--- config.mk ---
export PLATFORM = asap7
export DESIGN_NAME = simmem_delay_calc
export DESIGN_NICKNAME = d
export VERILOG_FILES = /design/src/rtl/simmem_pkg.sv /design/src/rtl/simmem_bank_state.sv /design/src/rtl/simmem_delay_calc.sv
export SDC_FILE = /design/constraint.sdc
export NUM_CORES = 1
export LEC_CHECK = 0
export ABC_CLOCK_PERIOD_IN_PS = 610
export BUFFER_PORTS_ARGS = -buffer_cell BUFx2_ASAP7_75t_R
export CAP_MARGIN = 25
export CORE_AREA = 1 1 10.1 17
export CORNER = TC
export DETAILED_ROUTE_END_ITERATION = 6
export DIE_AREA = 0 0 11.1 18
export PLACE_DENSITY = 0.91
export SYNTH_ARGS = -nofsm -noshare
export SYNTH_HDL_FRONTEND = slang
export SYNTH_SLANG_ARGS = --single-unit
--- constraint.sdc ---
# times in ps, capacitances in fF
create_clock -name clk_i -period 610 [get_ports clk_i]
set_input_delay 122 -clock clk_i [delete_from_list [all_inputs] [get_ports clk_i]]
set_output_delay 122 -clock clk_i [all_outputs]
set_load 0.5 [all_outputs]
--- src/rtl/simmem_pkg.sv ---
// Shared types and default timing for the simmem delay calculator.
// Bank state fields are sized by the package default row and counter widths.
package simmem_pkg;

  localparam int unsigned TCl             = 4;
  localparam int unsigned TRcd            = 5;
  localparam int unsigned TRp             = 5;
  localparam int unsigned DefRowWidth     = 8;
  localparam int unsigned DefCounterWidth = 8;

  typedef enum logic [1:0] {
    RowHit,
    RowClosed,
    RowConflict
  } row_state_e;

  typedef struct packed {
    logic                       open_valid;
    logic [DefRowWidth-1:0]     open_row;
    logic [DefCounterWidth-1:0] busy;
  } bank_state_t;

endpackage

--- src/rtl/simmem_bank_state.sv ---
// One DRAM bank: open-row tracking plus a busy countdown.
// A load always wins over the decrement in the same cycle.
module simmem_bank_state
  import simmem_pkg::*;
(
  input  logic                       clk_i,
  input  logic                       rst_ni,
  input  logic                       load_en,
  input  logic [DefRowWidth-1:0]     load_row,
  input  logic [DefCounterWidth-1:0] load_busy,
  output bank_state_t                state
);

  always_ff @(posedge clk_i or negedge rst_ni) begin
    if (!rst_ni) begin
      state <= '0;
    end else if (load_en) begin
      state.open_valid <= 1'b1;
      state.open_row   <= load_row;
      state.busy       <= load_busy;
    end else if (state.busy != '0) begin
      state.busy <= state.busy - 1'b1;
    end
  end

endmodule

--- src/rtl/simmem_delay_calc.sv ---
// Computes each request's release delay from a per-bank open-row/busy model.
// Result is issued as {id, delay} on a registered valid/ready output.
module simmem_delay_calc #(
  parameter int unsigned IDWidth      = 8,
  parameter int unsigned AddrWidth    = 32,
  parameter int unsigned CounterWidth = simmem_pkg::DefCounterWidth,
  parameter int unsigned NumBanks     = 4,
  parameter int unsigned BankLsb      = 10,
  parameter int unsigned RowLsb       = 12,
  parameter int unsigned RowWidth     = simmem_pkg::DefRowWidth,
  parameter int unsigned TCl          = simmem_pkg::TCl,
  parameter int unsigned TRcd         = simmem_pkg::TRcd,
  parameter int unsigned TRp          = simmem_pkg::TRp
) (
  input  logic                    clk_i,
  input  logic                    rst_ni,
  input  logic                    req_valid_i,
  output logic                    req_ready_o,
  input  logic [IDWidth-1:0]      req_id_i,
  input  logic [AddrWidth-1:0]    req_addr_i,
  output logic                    delay_valid_o,
  input  logic                    delay_ready_i,
  output logic [IDWidth-1:0]      delay_id_o,
  output logic [CounterWidth-1:0] delay_o
);
  import simmem_pkg::*;

  localparam int unsigned BankWidth = (NumBanks > 1) ? $clog2(NumBanks) : 1;
  localparam int unsigned RawWidth  = CounterWidth + 2;
  localparam logic [RawWidth-1:0] DelayMax = RawWidth'((2 ** CounterWidth) - 1);

  logic                    acc;
  logic [BankWidth-1:0]    bank;
  logic [RowWidth-1:0]     row;
  logic [NumBanks-1:0]     bank_sel;
  bank_state_t             bank_q [NumBanks];
  bank_state_t             sel_state;
  row_state_e              row_state;
  logic [RawWidth-1:0]     raw;
  logic [CounterWidth-1:0] delay;
  logic                    unused_addr;

  // Valid/ready: a transfer happens on each edge where valid & ready are both high;
  // ready never depends on valid, and the output holds while valid & ~ready.
  assign req_ready_o = ~delay_valid_o | delay_ready_i;
  assign acc         = req_valid_i & req_ready_o;

  assign bank        = req_addr_i[BankLsb +: BankWidth];
  assign row         = req_addr_i[RowLsb +: RowWidth];
  assign unused_addr = ^req_addr_i;

  always_comb begin
    bank_sel  = '0;
    sel_state = '0;
    for (int i = 0; i < NumBanks; i++) begin
      bank_sel[i] = (bank == BankWidth'(i));
      sel_state   = bank_state_t'(sel_state | (bank_q[i] & {$bits(bank_state_t){bank_sel[i]}}));
    end
  end

  always_comb begin
    if (!sel_state.open_valid) begin
      row_state = RowClosed;
    end else if (sel_state.open_row == DefRowWidth'(row)) begin
      row_state = RowHit;
    end else begin
      row_state = RowConflict;
    end

    raw = RawWidth'(sel_state.busy);
    case (row_state)
      RowHit:    raw = raw + RawWidth'(TCl);
      RowClosed: raw = raw + RawWidth'(TRcd + TCl);
      default:   raw = raw + RawWidth'(TRp + TRcd + TCl);
    endcase

    delay = (raw > DelayMax) ? DelayMax[CounterWidth-1:0] : raw[CounterWidth-1:0];
  end

  for (genvar b = 0; b < NumBanks; b++) begin : g_bank
    simmem_bank_state u_bank (
      .clk_i     (clk_i),
      .rst_ni    (rst_ni),
      .load_en   (acc & bank_sel[b]),
      .load_row  (DefRowWidth'(row)),
      .load_busy (DefCounterWidth'(delay)),
      .state     (bank_q[b])
    );
  end

  always_ff @(posedge clk_i or negedge rst_ni) begin
    if (!rst_ni) begin
      delay_valid_o <= 1'b0;
      delay_id_o    <= '0;
      delay_o       <= '0;
    end else if (acc) begin
      delay_valid_o <= 1'b1;
      delay_id_o    <= req_id_i;
      delay_o       <= delay;
    end else if (delay_ready_i) begin
      delay_valid_o <= 1'b0;
    end
  end

endmodule
## Word-level counts from Yosys, hierarchy flattened

Cells that the tools add are included.

| storage, ports and cells | value |
|---|---|
| output and inout port bits | 18 |
| register bits | 85 |
| word-level logic and storage cells | 67 |
| input port bits | 44 |

| operators by class | value |
|---|---|
| bitwise logic cells | 14 |
| equal/unequal tests | 5 |
| $lt $le $gt $ge | 1 |
| reduce and logical (&&, ||, !) cells | 11 |
| $add $sub $neg | 7 |
| multiplexer cells | 14 |

Operators by type and width:

| cell | number |
|---|---|
| $mux W8 | 9 |
| $and A17 B17 Y17 | 4 |
| $or A17 B17 Y17 | 3 |
| $reduce_bool A8 Y1 | 4 |
| $sub A8 B1 Y8 const B | 4 |
| $add A8 B4 Y9 const B | 2 |
| $pmux W9 S2 | 1 |
| $gt A10 B8 Y1 const B | 1 |
| $reduce_bool A2 Y1 | 5 |
| $add A8 B3 Y9 const B | 1 |
| $eq A8 B8 Y1 | 1 |
| $and A1 B1 Y1 | 5 |
| $eq A2 B1 Y1 const B | 2 |
| $eq A2 B2 Y1 const B | 2 |
| $logic_not A2 Y1 | 2 |
| $mux W2 | 2 |
| $mux W1 | 2 |
| $not A1 Y1 | 1 |
| $or A1 B1 Y1 | 1 |

## Logic depth before layout (Yosys ltp)

Gate-level depths: netlist of the first run.

| depth | value |
|---|---|
| depth after elaboration | 13 |
| mapped depth | 12 |
| depth with buffers taken out | 9 |

## Modules after synthesis

A second synthesis of the first run with hierarchy kept.

| second synthesis, totals | value |
|---|---|
| cells, all modules | 667 |
| area total of the unflattened synthesis | 84.695 µm² |

Modules (own cells, without submodules):

| module | cells each | seq. area each (µm²) | area each (µm²) | times used |
|---|---|---|---|---|
| simmem_bank_state | 88 | 6.444 | 12.626 | 4 |
| simmem_delay_calc | 315 | 6.444 | 34.190 | 1 |

## Worst setup path before layout of the first run

No wires, ideal clock.

| timing | value |
|---|---|
| path kind | input to register |
| start | input port req_addr_i[11] |
| end | register g_bank[0].u_bank.state[5] (netlist name) |
| arrival time | 467.3 ps |
| required time | 601.6 ps |
| path slack | 134.2 ps |
| setup time | 8.4 ps |
| buffers on the path | 4 |
| cell stages on the path | 12 |
| cells stage by stage | BUFx6f -> BUFx12f -> BUFx12f -> BUFx3 -> OA211x2 -> NOR2x1 -> XNOR2x2 -> OR4x1 -> OA31x2 -> AO21x2 -> OR4x1 -> AO21x2 |

| on the way | value |
|---|---|
| longest elaborated chain between the ends | 13 |
| elaborated cells on any way between the ends | 25 |
| classes of those cells | 3 x add/sub; 1 x order compare; 5 x eq/ne; 5 x mux; 8 x bitwise; 3 x reduce/logical |

RTL lines:

| what | RTL line | source |
|---|---|---|
| start: declaration | simmem_delay_calc.sv:20 | `input logic [AddrWidth-1:0] req_addr_i,` |
| $eq A2 B1 Y1 or $logic_not A2 Y1 (tied branches) | simmem_delay_calc.sv:56 | `bank_sel[i] = (bank == BankWidth'(i));` |
| $and A17 B17 Y17 | simmem_delay_calc.sv:57 | `sel_state = bank_state_t'(sel_state \| (bank_q[i] & {$bits(bank_state_t){bank_sel[i]}}));` |
| $or A17 B17 Y17 (3 in series) | simmem_delay_calc.sv:57 |  |
| $eq A8 B8 Y1 | simmem_delay_calc.sv:64 | `end else if (sel_state.open_row == DefRowWidth'(row)) begin` |
| $mux W2 | simmem_delay_calc.sv:64 |  |
| $mux W2 | simmem_delay_calc.sv:62 | `if (!sel_state.open_valid) begin` |
| $eq A2 B1 Y1 or $logic_not A2 Y1 (tied branches) | simmem_delay_calc.sv:71 | `case (row_state)` |
| $pmux W9 S2 | simmem_delay_calc.sv:71 |  |
| $gt A10 B8 Y1 | simmem_delay_calc.sv:77 | `delay = (raw > DelayMax) ? DelayMax[CounterWidth-1:0] : raw[CounterWidth-1:0];` |
| $mux W8 | simmem_delay_calc.sv:77 |  |
| $mux W8 | simmem_bank_state.sv:17 | `end else if (load_en) begin` |
| end: declaration | simmem_bank_state.sv:11 | `output bank_state_t state` |

Parallel ways exist; a longest one is shown, timed or not.
A chain may end at the register's enable or synchronous reset.

## Worst setup path in the final report of the first run

| timing | value |
|---|---|
| start | input port req_addr_i[10] |
| end | register g_bank[2].u_bank.state[4] (netlist name) |

| on the way | value |
|---|---|
| longest elaborated chain between the ends | 13 |
| elaborated cells on any way between the ends | 25 |
| classes of those cells | 3 x add/sub; 1 x order compare; 5 x eq/ne; 5 x mux; 8 x bitwise; 3 x reduce/logical |

RTL lines:

| what | RTL line |
|---|---|
| $eq A2 B1 Y1 or $logic_not A2 Y1 (tied branches) | simmem_delay_calc.sv:56 |
| $and A17 B17 Y17 | simmem_delay_calc.sv:57 |
| $or A17 B17 Y17 (3 in series) | simmem_delay_calc.sv:57 |
| $eq A8 B8 Y1 | simmem_delay_calc.sv:64 |
| $mux W2 | simmem_delay_calc.sv:64 |
| $mux W2 | simmem_delay_calc.sv:62 |
| $eq A2 B1 Y1 or $logic_not A2 Y1 (tied branches) | simmem_delay_calc.sv:71 |
| $pmux W9 S2 | simmem_delay_calc.sv:71 |
| $gt A10 B8 Y1 | simmem_delay_calc.sv:77 |
| $mux W8 | simmem_delay_calc.sv:77 |
| $mux W8 | simmem_bank_state.sv:17 |
| end: declaration | simmem_bank_state.sv:11 |

Parallel ways exist; a longest one is shown, timed or not.

==> results of run 1 <==
-- metal layers --
metal  part of all wire  track usage  routed length [um]
M6                    0            0                   0
M5                0.053       0.0408                  91
M7               0.0023      0.00228                   4
M4                 0.10       0.0220                 176
M3                 0.58        0.256                1000
M2                 0.26        0.193                 453
-- layout by cell type, fill, tap and decap left out, types with 7 or more instances in the layout --
| cell type | synthesis | final |
|---|---|---|
| AO21x2 | 10 | 10 |
| DFFASRHQNx1 | 85 | 85 |
| XNOR2x2 | 18 | 18 |
| AO21x1 | 76 | 76 |
| NOR2x1 | 42 | 42 |
| OA21x2 | 30 | 30 |
| OR4x1 | 9 | 9 |
| TIEHIx1 | 1 | 85 |
| INVx1 | 66 | 66 |
| OR3x1 | 23 | 23 |
| NOR3x1 | 9 | 9 |
| AOI21x1 | 7 | 7 |
| AND4x1 | 7 | 7 |
| NAND2x1 | 49 | 49 |
| BUFx2 | 32 | 39 |
| AND3x1 | 40 | 40 |
| AND2x2 | 42 | 42 |
| OA211x2 | 33 | 33 |
| OR2x2 | 10 | 10 |
| BUFx4 | 0 | 9 |
-- worst max-delay path, cell delays in order --
cell and delay [ps]:
BUFx2 34, INVx1 29, BUFx3 43, OA211x2 57
OA222x2 46, AND2x2 32, OA211x2 37, OA31x2 27
AO21x2 37, OR4x1 58, AO21x2 36
-- final cells by class --
| class | instances | share of cell area |
|---|---|---|
| Clock buffer | 10 | 0.0122 |
| Inverter | 67 | 0.0320 |
| Sequential cell | 85 | 0.350 |
| Tie cell | 85 | 0.0404 |
| Timing Repair Buffer | 47 | 0.0404 |
| Multi-Input combinational cell | 436 | 0.479 |
| Clock inverter | 6 | 0.00934 |
| Tap cell | 116 | 0.0367 |
-- logic make-up after synthesis --
family                    after synthesis  share of synthesized area
other                                   1                   0.000528
DFF                                    85                      0.389
buffers and inverters                 107                     0.0781
AOI/OAI and AO/OA                     172                      0.215
xor gates and xnor gates               24                     0.0464
and+or+nand+nor                       240                      0.271
-- metrics by stage --
stage / worst slack, ps / util / cells / total power [mW]
CTS: 113 / 0.648 / 852 / 0.748
floorplan: 134 / - / 713 / 0.594
global route: 98.4 / 0.648 / 852 / 0.772
detailed placement: 45.0 / 0.634 / 836 / 0.645
global placement: 47.2 / 0.634 / 836 / 0.634
finish: 105 / 0.648 / 852 / 0.750
-- power by group through the flow --
stage	clock, mW	sequential, mW	combinational (mW)
after floorplan	0	0.276	0.319
after global placement	0	0.281	0.353
after detailed placement	0	0.284	0.362
after CTS	0.105	0.279	0.364
after global routing	0.110	0.283	0.380
final	0.105	0.279	0.366
-- worst max-delay path by stage --
| stage | from | to | slack [ps] | cells past startpoint |
|---|---|---|---|---|
| floorplan | req_addr_i[11] | g_bank[0].u_bank.state[5] | 134 | 12 |
| global placement | req_addr_i[10] | g_bank[0].u_bank.state[5] | 47 | 11 |
| detailed placement | req_addr_i[10] | g_bank[0].u_bank.state[5] | 45 | 11 |
| CTS | req_addr_i[10] | g_bank[0].u_bank.state[5] | 113 | 11 |
| global route | req_addr_i[10] | g_bank[2].u_bank.state[4] | 98 | 11 |
| finish | req_addr_i[10] | g_bank[2].u_bank.state[4] | 105 | 11 |
-- synth_stat cells, types with 6 or more instances --
master	number	area share
AND2x2	42	0.044
AND3x1	40	0.042
AND4x1	7	0.0086
AO21x1	76	0.080
AO21x2	10	0.012
AOI21x1	7	0.0099
BUFx2	32	0.028
DFFASRHQNx1	85	0.39
INVx1	66	0.035
NAND2x1	49	0.052
NOR2x1	42	0.044
NOR3x1	9	0.017
OA211x2	33	0.046
OA21x2	30	0.037
OR2x2	10	0.011
OR3x1	23	0.024
OR4x1	9	0.011
XNOR2x2	18	0.035
XOR2x2	6	0.012
-- registers in the layout (all words and copies together) (netlist names) --
| signal | cells |
|---|---|
| delay_valid_o | 1 |
| delay_o | 8 |
| delay_id_o | 8 |
| g_bank.u_bank.state | 68 |
==> reports/metrics.yaml, run 1 <==
clock_network:
  worst_setup_hold_path_clk_slew_ps: 29
  cts_tree: "done"
  numClockSinks: 85
  worst_skew_pair.late_latency_ps: 67
  cts_resized: 0
  cts_inserted_buffers: 9
  postCtsSetupBuffers: 0
  cts-root-buf: "BUFx4"
  cts-root-to-sink-buffers: 2
  cts_max_level: 3
  cts_hold_repair.buffers: 0
logic_synthesis:
  synth_sequential_area_ratio: 0.389
  yosys_most_used_dff: "DFFASRHQNx1"
  synth-async-reset-ratio: 1.00
  synth_seq_cells: 85
  post_synth_num_cell_types: 37
  postSynthAreaPerCell_um2: 0.132
  syn-instance-count: 629
  synthesis.area_um2: 82.9
  synth.yosys.warnings: 1
timing:
  tightest_slew_ps: 253
  report.final.slew_viol_count: 0
  grt_setup_unrepaired: "no"
  hold_ws_ps: 54.8
  totalNegativeSetupSlack_ps: 0
  worst_slew_margin_rel: 0.210
  finalHoldViolCount: 0
  finClkSkew_ps: 6.05
  period_share: 0.828
  finalSetupViolations: 0
  fmax_mhz: 1980
  finalWorstPathRequiredPeriod_ps: 505
worst_setup_path:
  end_kind: "flip-flop"
  worst_ep_required_time_ps: 669
  worst_r2r_path_depth: 9
  worstPathMaxFanout: 20
  timing.rr.start: "g_bank[3].u_bank.state[1]"
  worstSetupStartpointType: "input port"
  timing.reg2reg.setup_slack_ps: 190
  start_to_end_type_of_the_worst_setup_path: "in -> reg"
  r2r_end: "g_bank[2].u_bank.state[4]"
  worst-endpoint-arrival_ps: 565
drt:
  antenna_violating_nets_post_route: 0
  wl_per_cell_um: 2.03
  initialDrtViolationCount: 116
  number_of_vias_in_the_routed_layout: 5962
  drt_wl_total_mm: 1.73
  drt_first_pass_iters: 4
  viasPerCell: 7.00
  remaining_drc_errors: 0
pwr:
  power-per-cell-area_nw_per_um2: 8140
  comb_power_share: 0.488
  power.share.clock: 0.140
  p_int_mw: 0.472
  p_leak_nw: 59.3
  max-vdd-ir-drop_mv: 2.16
  share_seq_of_total_power: 0.372
  power.share.switching: 0.371
  power_switching_mw: 0.278
cells_and_area:
  register_area_um2: 32.2
  nets_finish: 775
  multi_input_area_um2: 44.1
  syn_to_final_growth_pct: 11.1
  post-route-cell-area_um2: 92.1
  final.fill_count: 704
  antenna_cells: 0
  layout-drive-gt1-share: 0.302
grt:
  grt_pass1_vias: 5699
  grt_first_pass_wirelength_mm: 2.71
  grt.total_usage: 0.107
  global_route.overflow_total: 0
  grt_max_degree: 58
worst_hold_path:
  kind_of_path_behind_the_tightest_hold_check: "reg -> reg"
  worstHoldPathCells: 1
  worst_hold_path.endpoint: "g_bank[1].u_bank.state[16]"
  origin_of_the_worst_min_delay_path: "g_bank[1].u_bank.state[16]"
die:
  die_height_um: 18
  fp.dieW_um: 11.1
  floorplan.initialDensity: 0.583
  io_pins: 62
  fp.dieArea_um2: 200
  core_region_area_um2: 142
  row_count: 58
place:
  hpwlAfterDp_mm: 1.29
  routability_cong: 0.640
  cell_area_placed_um2: 90.1
  io_buffer_count: 39
run_status:
  run_status: "complete, no violations"
flow_run:
  max_cap_violations: 0
No activity file was read; power rests on OpenSTA's default activity.
==> run 2: changes to the inputs <==
- ABC_AREA: default -> 1
- ABC_CLOCK_PERIOD_IN_PS: 610 -> 470
- CORE_AREA: 1 1 10.1 17 -> 1 1 10.5 17.8
- DIE_AREA: 0 0 11.1 18 -> 0 0 11.5 18.8
- clock period: 610 -> 470 ps (I/O delays scaled with it)
==> reports/metrics.yaml, run 2 <==
run_status:
  run_status: "complete, no violations"  # unchanged
clock_network:
  postCtsSetupBuffers: 0  # unchanged
  worst_skew_pair.late_latency_ps: 68  # was 67 ps
  cts_inserted_buffers: 9  # unchanged
  cts_resized: 0  # unchanged
  cts_hold_repair.buffers: 0  # unchanged
  cts-root-buf: "BUFx4"  # unchanged
  worst_setup_hold_path_clk_slew_ps: 28  # was 29 ps
  cts_tree: "done"  # unchanged
  numClockSinks: 85  # unchanged
  cts_max_level: 3  # unchanged
  cts-root-to-sink-buffers: 2  # unchanged
pwr:
  comb_power_share: 0.521  # was 0.488
  p_leak_nw: 67.1  # was 59.3 nW
  p_int_mw: 0.609  # was 0.472 mW
  power_switching_mw: 0.456  # was 0.278 mW
  power.share.clock: 0.130  # was 0.140
  power-per-cell-area_nw_per_um2: 10200  # was 8140 nW/um^2
  max-vdd-ir-drop_mv: 3.56  # was 2.16 mV
  power.share.switching: 0.428  # was 0.371
  share_seq_of_total_power: 0.350  # was 0.372
worst_setup_path:
  worstPathMaxFanout: 12  # was 20
  start_to_end_type_of_the_worst_setup_path: "in -> reg"  # unchanged
  worstSetupStartpointType: "input port"  # unchanged
  timing.rr.start: "g_bank[1].u_bank.state[14]"  # was g_bank[3].u_bank.state[1]
  worst-endpoint-arrival_ps: 452  # was 565 ps
  worst_ep_required_time_ps: 518  # was 669 ps
  critPathLaunch: "req_addr_i[11]"  # was req_addr_i[10]
  end_kind: "flip-flop"  # unchanged
  timing.reg2reg.setup_slack_ps: 103  # was 190 ps
drt:
  initialDrtViolationCount: 98  # was 116
  antenna_violating_nets_post_route: 0  # unchanged
  drt_wl_total_mm: 1.83  # was 1.73 mm
  drt_first_pass_iters: 4  # unchanged
  number_of_vias_in_the_routed_layout: 6297  # was 5962
  viasPerCell: 6.60  # was 7.00
  remaining_drc_errors: 0  # unchanged
  wl_per_cell_um: 1.92  # was 2.03 um
logic_synthesis:
  synth-compound-area-share: 0.211  # was 0.215
  synth-async-reset-ratio: 1.00  # unchanged
  yosysMostFrequentCell: "NOR2x1"  # was DFFASRHQNx1
  yosys.area.top_type_share: 0.354  # was 0.389
  syn-instance-count: 671  # was 629
  synthXorXnorAreaFrac: 0.0511  # was 0.0464
  synth_seq_cells: 85  # unchanged
  yosys_most_used_dff: "DFFASRHQNx1"  # unchanged
  synth.yosys.warnings: 1  # unchanged
  postSynthAreaPerCell_um2: 0.136  # was 0.132 um^2
  post_synth_main_area_contributors: "DFFASRHQNx1, NOR2x1, NAND2x1, AO21x1, AOI21x1"  # was DFFASRHQNx1, AO21x1, NAND2x1, OA211x2, AND2x2
  synth_sequential_area_ratio: 0.354  # was 0.389
  post_synth_fa_ha_maj_area_fraction: 0  # unchanged
  simple_gate_fraction_of_synth_area: 0.302  # was 0.271
  synthTopCellsByCount: "NOR2x1, DFFASRHQNx1, NAND2x1"  # was DFFASRHQNx1, AO21x1, INVx1
  synthesis.area_um2: 90.9  # was 82.9 um^2
  synth_comb_area_leader: "simple AND/OR/NAND/NOR gates"  # unchanged
  post_synth_num_cell_types: 30  # was 37
  synthDominantAreaCellType: "DFFASRHQNx1"  # unchanged
timing:
  grt_setup_unrepaired: "no"  # unchanged
  tightest_slew_ps: 272  # was 253 ps
  finalWorstPathRequiredPeriod_ps: 403
  finalSetupViolations: 0  # unchanged
  period_share: 0.858
  finalHoldViolCount: 0  # unchanged
  worst_slew_margin_rel: 0.150  # was 0.210
  finClkSkew_ps: 6.13  # was 6.05 ps
  fmax_mhz: 2480
  totalNegativeSetupSlack_ps: 0  # unchanged
  report.final.slew_viol_count: 0  # unchanged
cells_and_area:
  largest_register_ffs: 68  # unchanged
  post-route-cell-area_um2: 105  # was 92.1 um^2
  max_flop_register: "g_bank.u_bank.state"  # unchanged
  antenna_cells: 0  # unchanged
  layout_common_cells: "NOR2x1, DFFASRHQNx1, TIEHIx1, NAND2x1, INVx1"  # was DFFASRHQNx1, TIEHIx1, AO21x1, INVx1, NAND2x1
  biggestRegsByFlops: "g_bank.u_bank.state x68, delay_id_o x8, delay_o x8"  # unchanged
  layout-drive-gt1-share: 0.208  # was 0.302
  nets_finish: 871  # was 775
  finalCoreUtilization: 0.671  # was 0.648
  syn_to_final_growth_pct: 14.9  # was 11.1%
  layout.cells.most_common: "NOR2x1"
die:
  fp.dieArea_um2: 216  # was 200 um^2
  die_height_um: 18.8  # was 18 um
  floorplan.initialDensity: 0.584  # was 0.583
  fp.dieW_um: 11.5  # was 11.1 um
  row_count: 61  # was 58
  core_region_area_um2: 156  # was 142 um^2
  io_pins: 62  # unchanged
grt:
  grt_pass1_vias: 6130  # was 5699
  grt_max_degree: 86  # was 58
  grt.total_usage: 0.107  # about the same
  grt_first_pass_wirelength_mm: 2.93  # was 2.71 mm
  global_route.overflow_total: 0  # unchanged
place:
  io_buffer_count: 39  # unchanged
  routability_cong: 0.554  # was 0.640
  hpwlAfterDp_mm: 1.45  # was 1.29 mm
  cell_area_placed_um2: 103  # was 90.1 um^2
flow_run:
  max_cap_violations: 0  # unchanged
worst_hold_path:
  kind_of_path_behind_the_tightest_hold_check: "in -> async"  # was reg -> reg
## run 2: stage by stage
stage	instances	worst slack (ps)	power, mW	hold WS (ps)
floorplan	755	32.7	0.819	53.1
global placement	938	3.40	0.917	56.0
detailed placement	938	1.68	0.929	56.4
CTS	954	73.9	1.06	48.3
global route	954	60.8	1.10	35.7
finish	954	66.5	1.07	32.4
## run 2: power groups by stage
stage / sequential [mW] / clock, mW / combinational (mW)
3_3_place_gp: 0.376 / 0 / 0.542
6_report: 0.373 / 0.138 / 0.555
2_1_floorplan: 0.364 / 0 / 0.454
3_5_place_dp: 0.378 / 0 / 0.551
5_1_grt: 0.376 / 0.144 / 0.577
4_1_cts: 0.371 / 0.138 / 0.554
## run 2: worst max-delay path, cell delays in order
cell and delay [ps]:
BUFx2 30, BUFx6f 35, NAND2x2 38, OAI22x1 28, NOR2x1 27, NOR2x2 20
NAND2x1 16, INVx1 13, BUFx3 21, NAND2x1 20, AND2x2 27, OAI21x1 13
NAND2x2 25, OAI21x1 19, NAND2x1 15
## run 2: path summary, 6_finish.rpt
kind	to	depth (start not counted)
setup / recovery	g_bank[3].u_bank.state[7]	15
hold / removal	delay_o[1]	2
setup reg to reg	delay_o[1]	12
hold reg to reg	g_bank[1].u_bank.state[16]	1
max in group asynchronous	g_bank[3].u_bank.state[1]	2
min in group clk_i	delay_valid_o	3
## run 2: area by class of cell
type / instances / area [um^2]
Multi-Input combinational cell: 475 / 51.3
Tap cell: 122 / 3.56
Timing Repair Buffer: 93 / 8.21
Inverter: 78 / 3.54
Sequential cell: 85 / 32.2
Tie cell: 85 / 3.72
Fill cell: 742 / 51.1
Clock buffer: 10 / 1.12
Clock inverter: 6 / 0.846
## run 2: cells by family after synthesis
kind of cell	after synthesis
xor gates and xnor gates	29
other	1
and+or+nand+nor	268
DFF	85
AOI/OAI and AO/OA	178
buffers and inverters	110
## run 2: per-layer routing
metal,global-route usage,wire (um)
M7,0,0
M6,0,0
M5,0.0284,40
M4,0.0214,141
M3,0.280,1140
M2,0.182,510
==> run 3: changes to the inputs <==
- ABC_AREA: 1 -> 0
- CORE_AREA: 1 1 10.5 17.8 -> 1 1 10.1 17
- DIE_AREA: 0 0 11.5 18.8 -> 0 0 11.1 18
==> reports/metrics.yaml, run 3 (synthesis gave the netlist of run 1 again) <==
timing:
  final.setup.worst_slack_ps: 34.6  # was 66.5 ps
  finalSetupViolations: 0  # unchanged
  period_share: 0.926  # was 0.858
  report.final.slew_viol_count: 0  # unchanged
  finalWorstPathRequiredPeriod_ps: 435  # was 403 ps
  fmax_mhz: 2300  # was 2480 MHz
  finClkSkew_ps: 5.78  # was 6.13 ps
  grt_setup_unrepaired: "no"  # unchanged
  worst_slew_margin_rel: 0.492  # was 0.150
  finalHoldViolCount: 0  # unchanged
  tightest_slew_ps: 163  # was 272 ps
die:
  core_region_area_um2: 142  # was 156 um^2
  floorplan.initialDensity: 0.583  # was 0.584
  die_height_um: 18  # was 18.8 um
  row_count: 58  # was 61
  fp.dieW_um: 11.1  # was 11.5 um
  fp.dieArea_um2: 200  # was 216 um^2
  io_pins: 62  # unchanged
worst_setup_path:
  crit_path_frequent_cell: "OR4x1"  # was NAND2x1
  worst_ep_required_time_ps: 530  # was 518 ps
  worstSetupStartpointType: "input port"  # unchanged
  worstPathMaxFanout: 28  # was 12
  critical-path-top-delay-family: "simple AND/OR/NAND/NOR gates"  # unchanged
  end_kind: "flip-flop"  # unchanged
  crit_buf_inv: 3  # was 4
  start_to_end_type_of_the_worst_setup_path: "in -> reg"  # unchanged
  critical_path.cell_chain: "BUFx2 > BUFx10 > INVx2 > AO21x1 > NOR3x1 > OR4x1 > OR4x1 > OA31x2 > AO21x2 > OR4x1 > AO21x2"  # was BUFx2 > BUFx6f > NAND2x2 > OAI22x1 > NOR2x1 > NOR2x2 > NAND2x1 > INVx1 > BUFx3 > NAND2x1 > AND2x2 > OAI21x1 > NAND2x2 > OAI21x1 > NAND2x1
  worst-endpoint-arrival_ps: 495  # was 452 ps
  worst_path_max_delay_cell: "OR4x1"  # was NAND2x2
  critical-path-max-stage-delay_ps: 60  # was 38 ps
cells_and_area:
  antenna_cells: 0  # unchanged
  layout.cells.non_filler: 880  # was 954
  max_flop_register: "g_bank.u_bank.state"  # unchanged
  register_area_um2: 32.2  # unchanged
  biggestRegsByFlops: "g_bank.u_bank.state x68, delay_id_o x8, delay_o x8"  # unchanged
  layout_common_cells: "DFFASRHQNx1, TIEHIx1, AO21x1, INVx1, NAND2x1"  # was NOR2x1, DFFASRHQNx1, TIEHIx1, NAND2x1, INVx1
  syn_to_final_growth_pct: 14.6  # was 14.9%
  multi_input_area_um2: 44.1  # was 51.3 um^2
  nets_finish: 803  # was 871
  post-route-cell-area_um2: 95.0  # was 105 um^2
  largest_register_ffs: 68  # unchanged
  final.fill_count: 690  # was 742
  layout-drive-gt1-share: 0.327  # was 0.208
grt:
  global_route.overflow_total: 0  # unchanged
  grt_first_pass_wirelength_mm: 2.78  # was 2.93 mm
  grt.total_usage: 0.111  # was 0.107
  grt_pass1_vias: 5742  # was 6130
  grt_max_degree: 86  # unchanged
drt:
  number_of_vias_in_the_routed_layout: 6139  # was 6297
  m3_wirelength_mm: 1.03  # was 1.14 mm
  antenna_violating_nets_post_route: 0  # unchanged
  drt_first_pass_iters: 5  # was 4
  wl_per_cell_um: 2.01  # was 1.92 um
  topRoutingLayerUsed: "M6"  # was M5
  wl_m2_um: 494  # was 510 um
  viasPerCell: 6.98  # was 6.60
  m4RoutedLength_um: 155  # was 141 um
  remaining_drc_errors: 0  # unchanged
  initialDrtViolationCount: 171  # was 98
  drt_wl_total_mm: 1.77  # was 1.83 mm
clock_network:
  cts_hold_repair.buffers: 0  # unchanged
  numClockSinks: 85  # unchanged
  cts_resized: 0  # unchanged
  cts-root-to-sink-buffers: 2  # unchanged
  worst_setup_hold_path_clk_slew_ps: 28  # about the same
  worst_skew_pair.late_latency_ps: 67  # was 68 ps
  cts_tree: "done"  # unchanged
  cts_max_level: 3  # unchanged
  postCtsSetupBuffers: 0  # unchanged
  cts-root-buf: "BUFx4"  # unchanged
  cts_inserted_buffers: 9  # unchanged
place:
  placed_cells: 864  # was 938
  routability_cong: 0.616  # was 0.554
  dp_slack_ps: -19.2  # was 1.68 ps
  io_buffer_count: 39  # unchanged
  hpwlAfterDp_mm: 1.32  # was 1.45 mm
  cell_area_placed_um2: 92.9  # was 103 um^2
pwr:
  comb_power_share: 0.500  # was 0.521
  power.share.clock: 0.133  # was 0.130
  power.share.switching: 0.370  # was 0.428
  max-vdd-ir-drop_mv: 2.82  # was 3.56 mV
  share_seq_of_total_power: 0.367  # was 0.350
  p_leak_nw: 63.1  # was 67.1 nW
  power_switching_mw: 0.366  # was 0.456 mW
  p_int_mw: 0.623  # was 0.609 mW
  power-per-cell-area_nw_per_um2: 10400  # was 10200 nW/um^2
flow_run:
  max_cap_violations: 0  # unchanged
worst_hold_path:
  kind_of_path_behind_the_tightest_hold_check: "in -> async"  # unchanged
run_status:
  run_status: "complete, no violations"  # unchanged
[run 3: cell types whose count changed in the layout (fill, tap and decap cells not counted), sizes merged, moves of 28 or more]
cell,before,now
NOR2,105,42
OAI21,33,5
AND2,6,45
AOI21,49,7
OA21,0,30
OA211,4,33
NAND2,82,49
[run 3: routing by layer]
metal | global-route usage | vias up
M7 | 0 | -
M6 | 0 | 0
M5 | 0.0410 | 2
M4 | 0.0234 | 76
M3 | 0.264 | 435
M2 | 0.203 | 3336
M1 | - | 2290
[run 3: cell type report]
class	count	share of cell area
clock buffers	11	0.0123
well taps	116	0.0356
tie cells	85	0.0391
inverters	67	0.0310
multi-input cells	436	0.465
repair buffers	75	0.0680
clock inverters	5	0.00982
flip-flops and latches	85	0.339
[run 3: worst register-to-register path: stages, from the launching register on]
cell	delay (ps)
DFFASRHQNx1	76
NAND2x1	16
OA211x2	41
OR4x1	44
OR3x1	35
OA211x2	40
OA31x2	28
AO21x2	37
OR4x1	60
AO21x2	38
[run 3: path summary, 6_finish.rpt]
check / from / to / slack (ps) / cells after the start
setup reg to reg: g_bank[2].u_bank.state[1] / g_bank[3].u_bank.state[4] / 51 / 9
setup / recovery: req_addr_i[11] / g_bank[3].u_bank.state[4] / 35 / 11
min in group clk_i: req_id_i[6] / delay_id_o[6] / 55 / 3
max in group asynchronous: rst_ni / g_bank[1].u_bank.state[10] / 372 / 2
hold / removal: rst_ni / g_bank[1].u_bank.state[2] / 47 / 2
hold reg to reg: g_bank[0].u_bank.state[16] / g_bank[0].u_bank.state[16] / 56 / 1
[run 3: per-stage QoR]
step	setup TNS (ps)	utilization	power, mW	hold WS [ps]
finish	0	0.669	0.989	46.5
global route	0	0.669	1.02	47.7
CTS	0	0.669	0.985	54.1
detailed placement	-369	0.654	0.855	56.4
global placement	-178	0.654	0.841	55.6
floorplan	0	-	0.771	53.9
[run 3: power groups by stage]
stage	combinational [mW]	clock, mW	sequential [mW]
3_5_place_dp	0.487	0	0.368
4_1_cts	0.490	0.132	0.362
3_3_place_gp	0.476	0	0.365
2_1_floorplan	0.413	0	0.358
6_report	0.495	0.132	0.363
5_1_grt	0.511	0.140	0.367
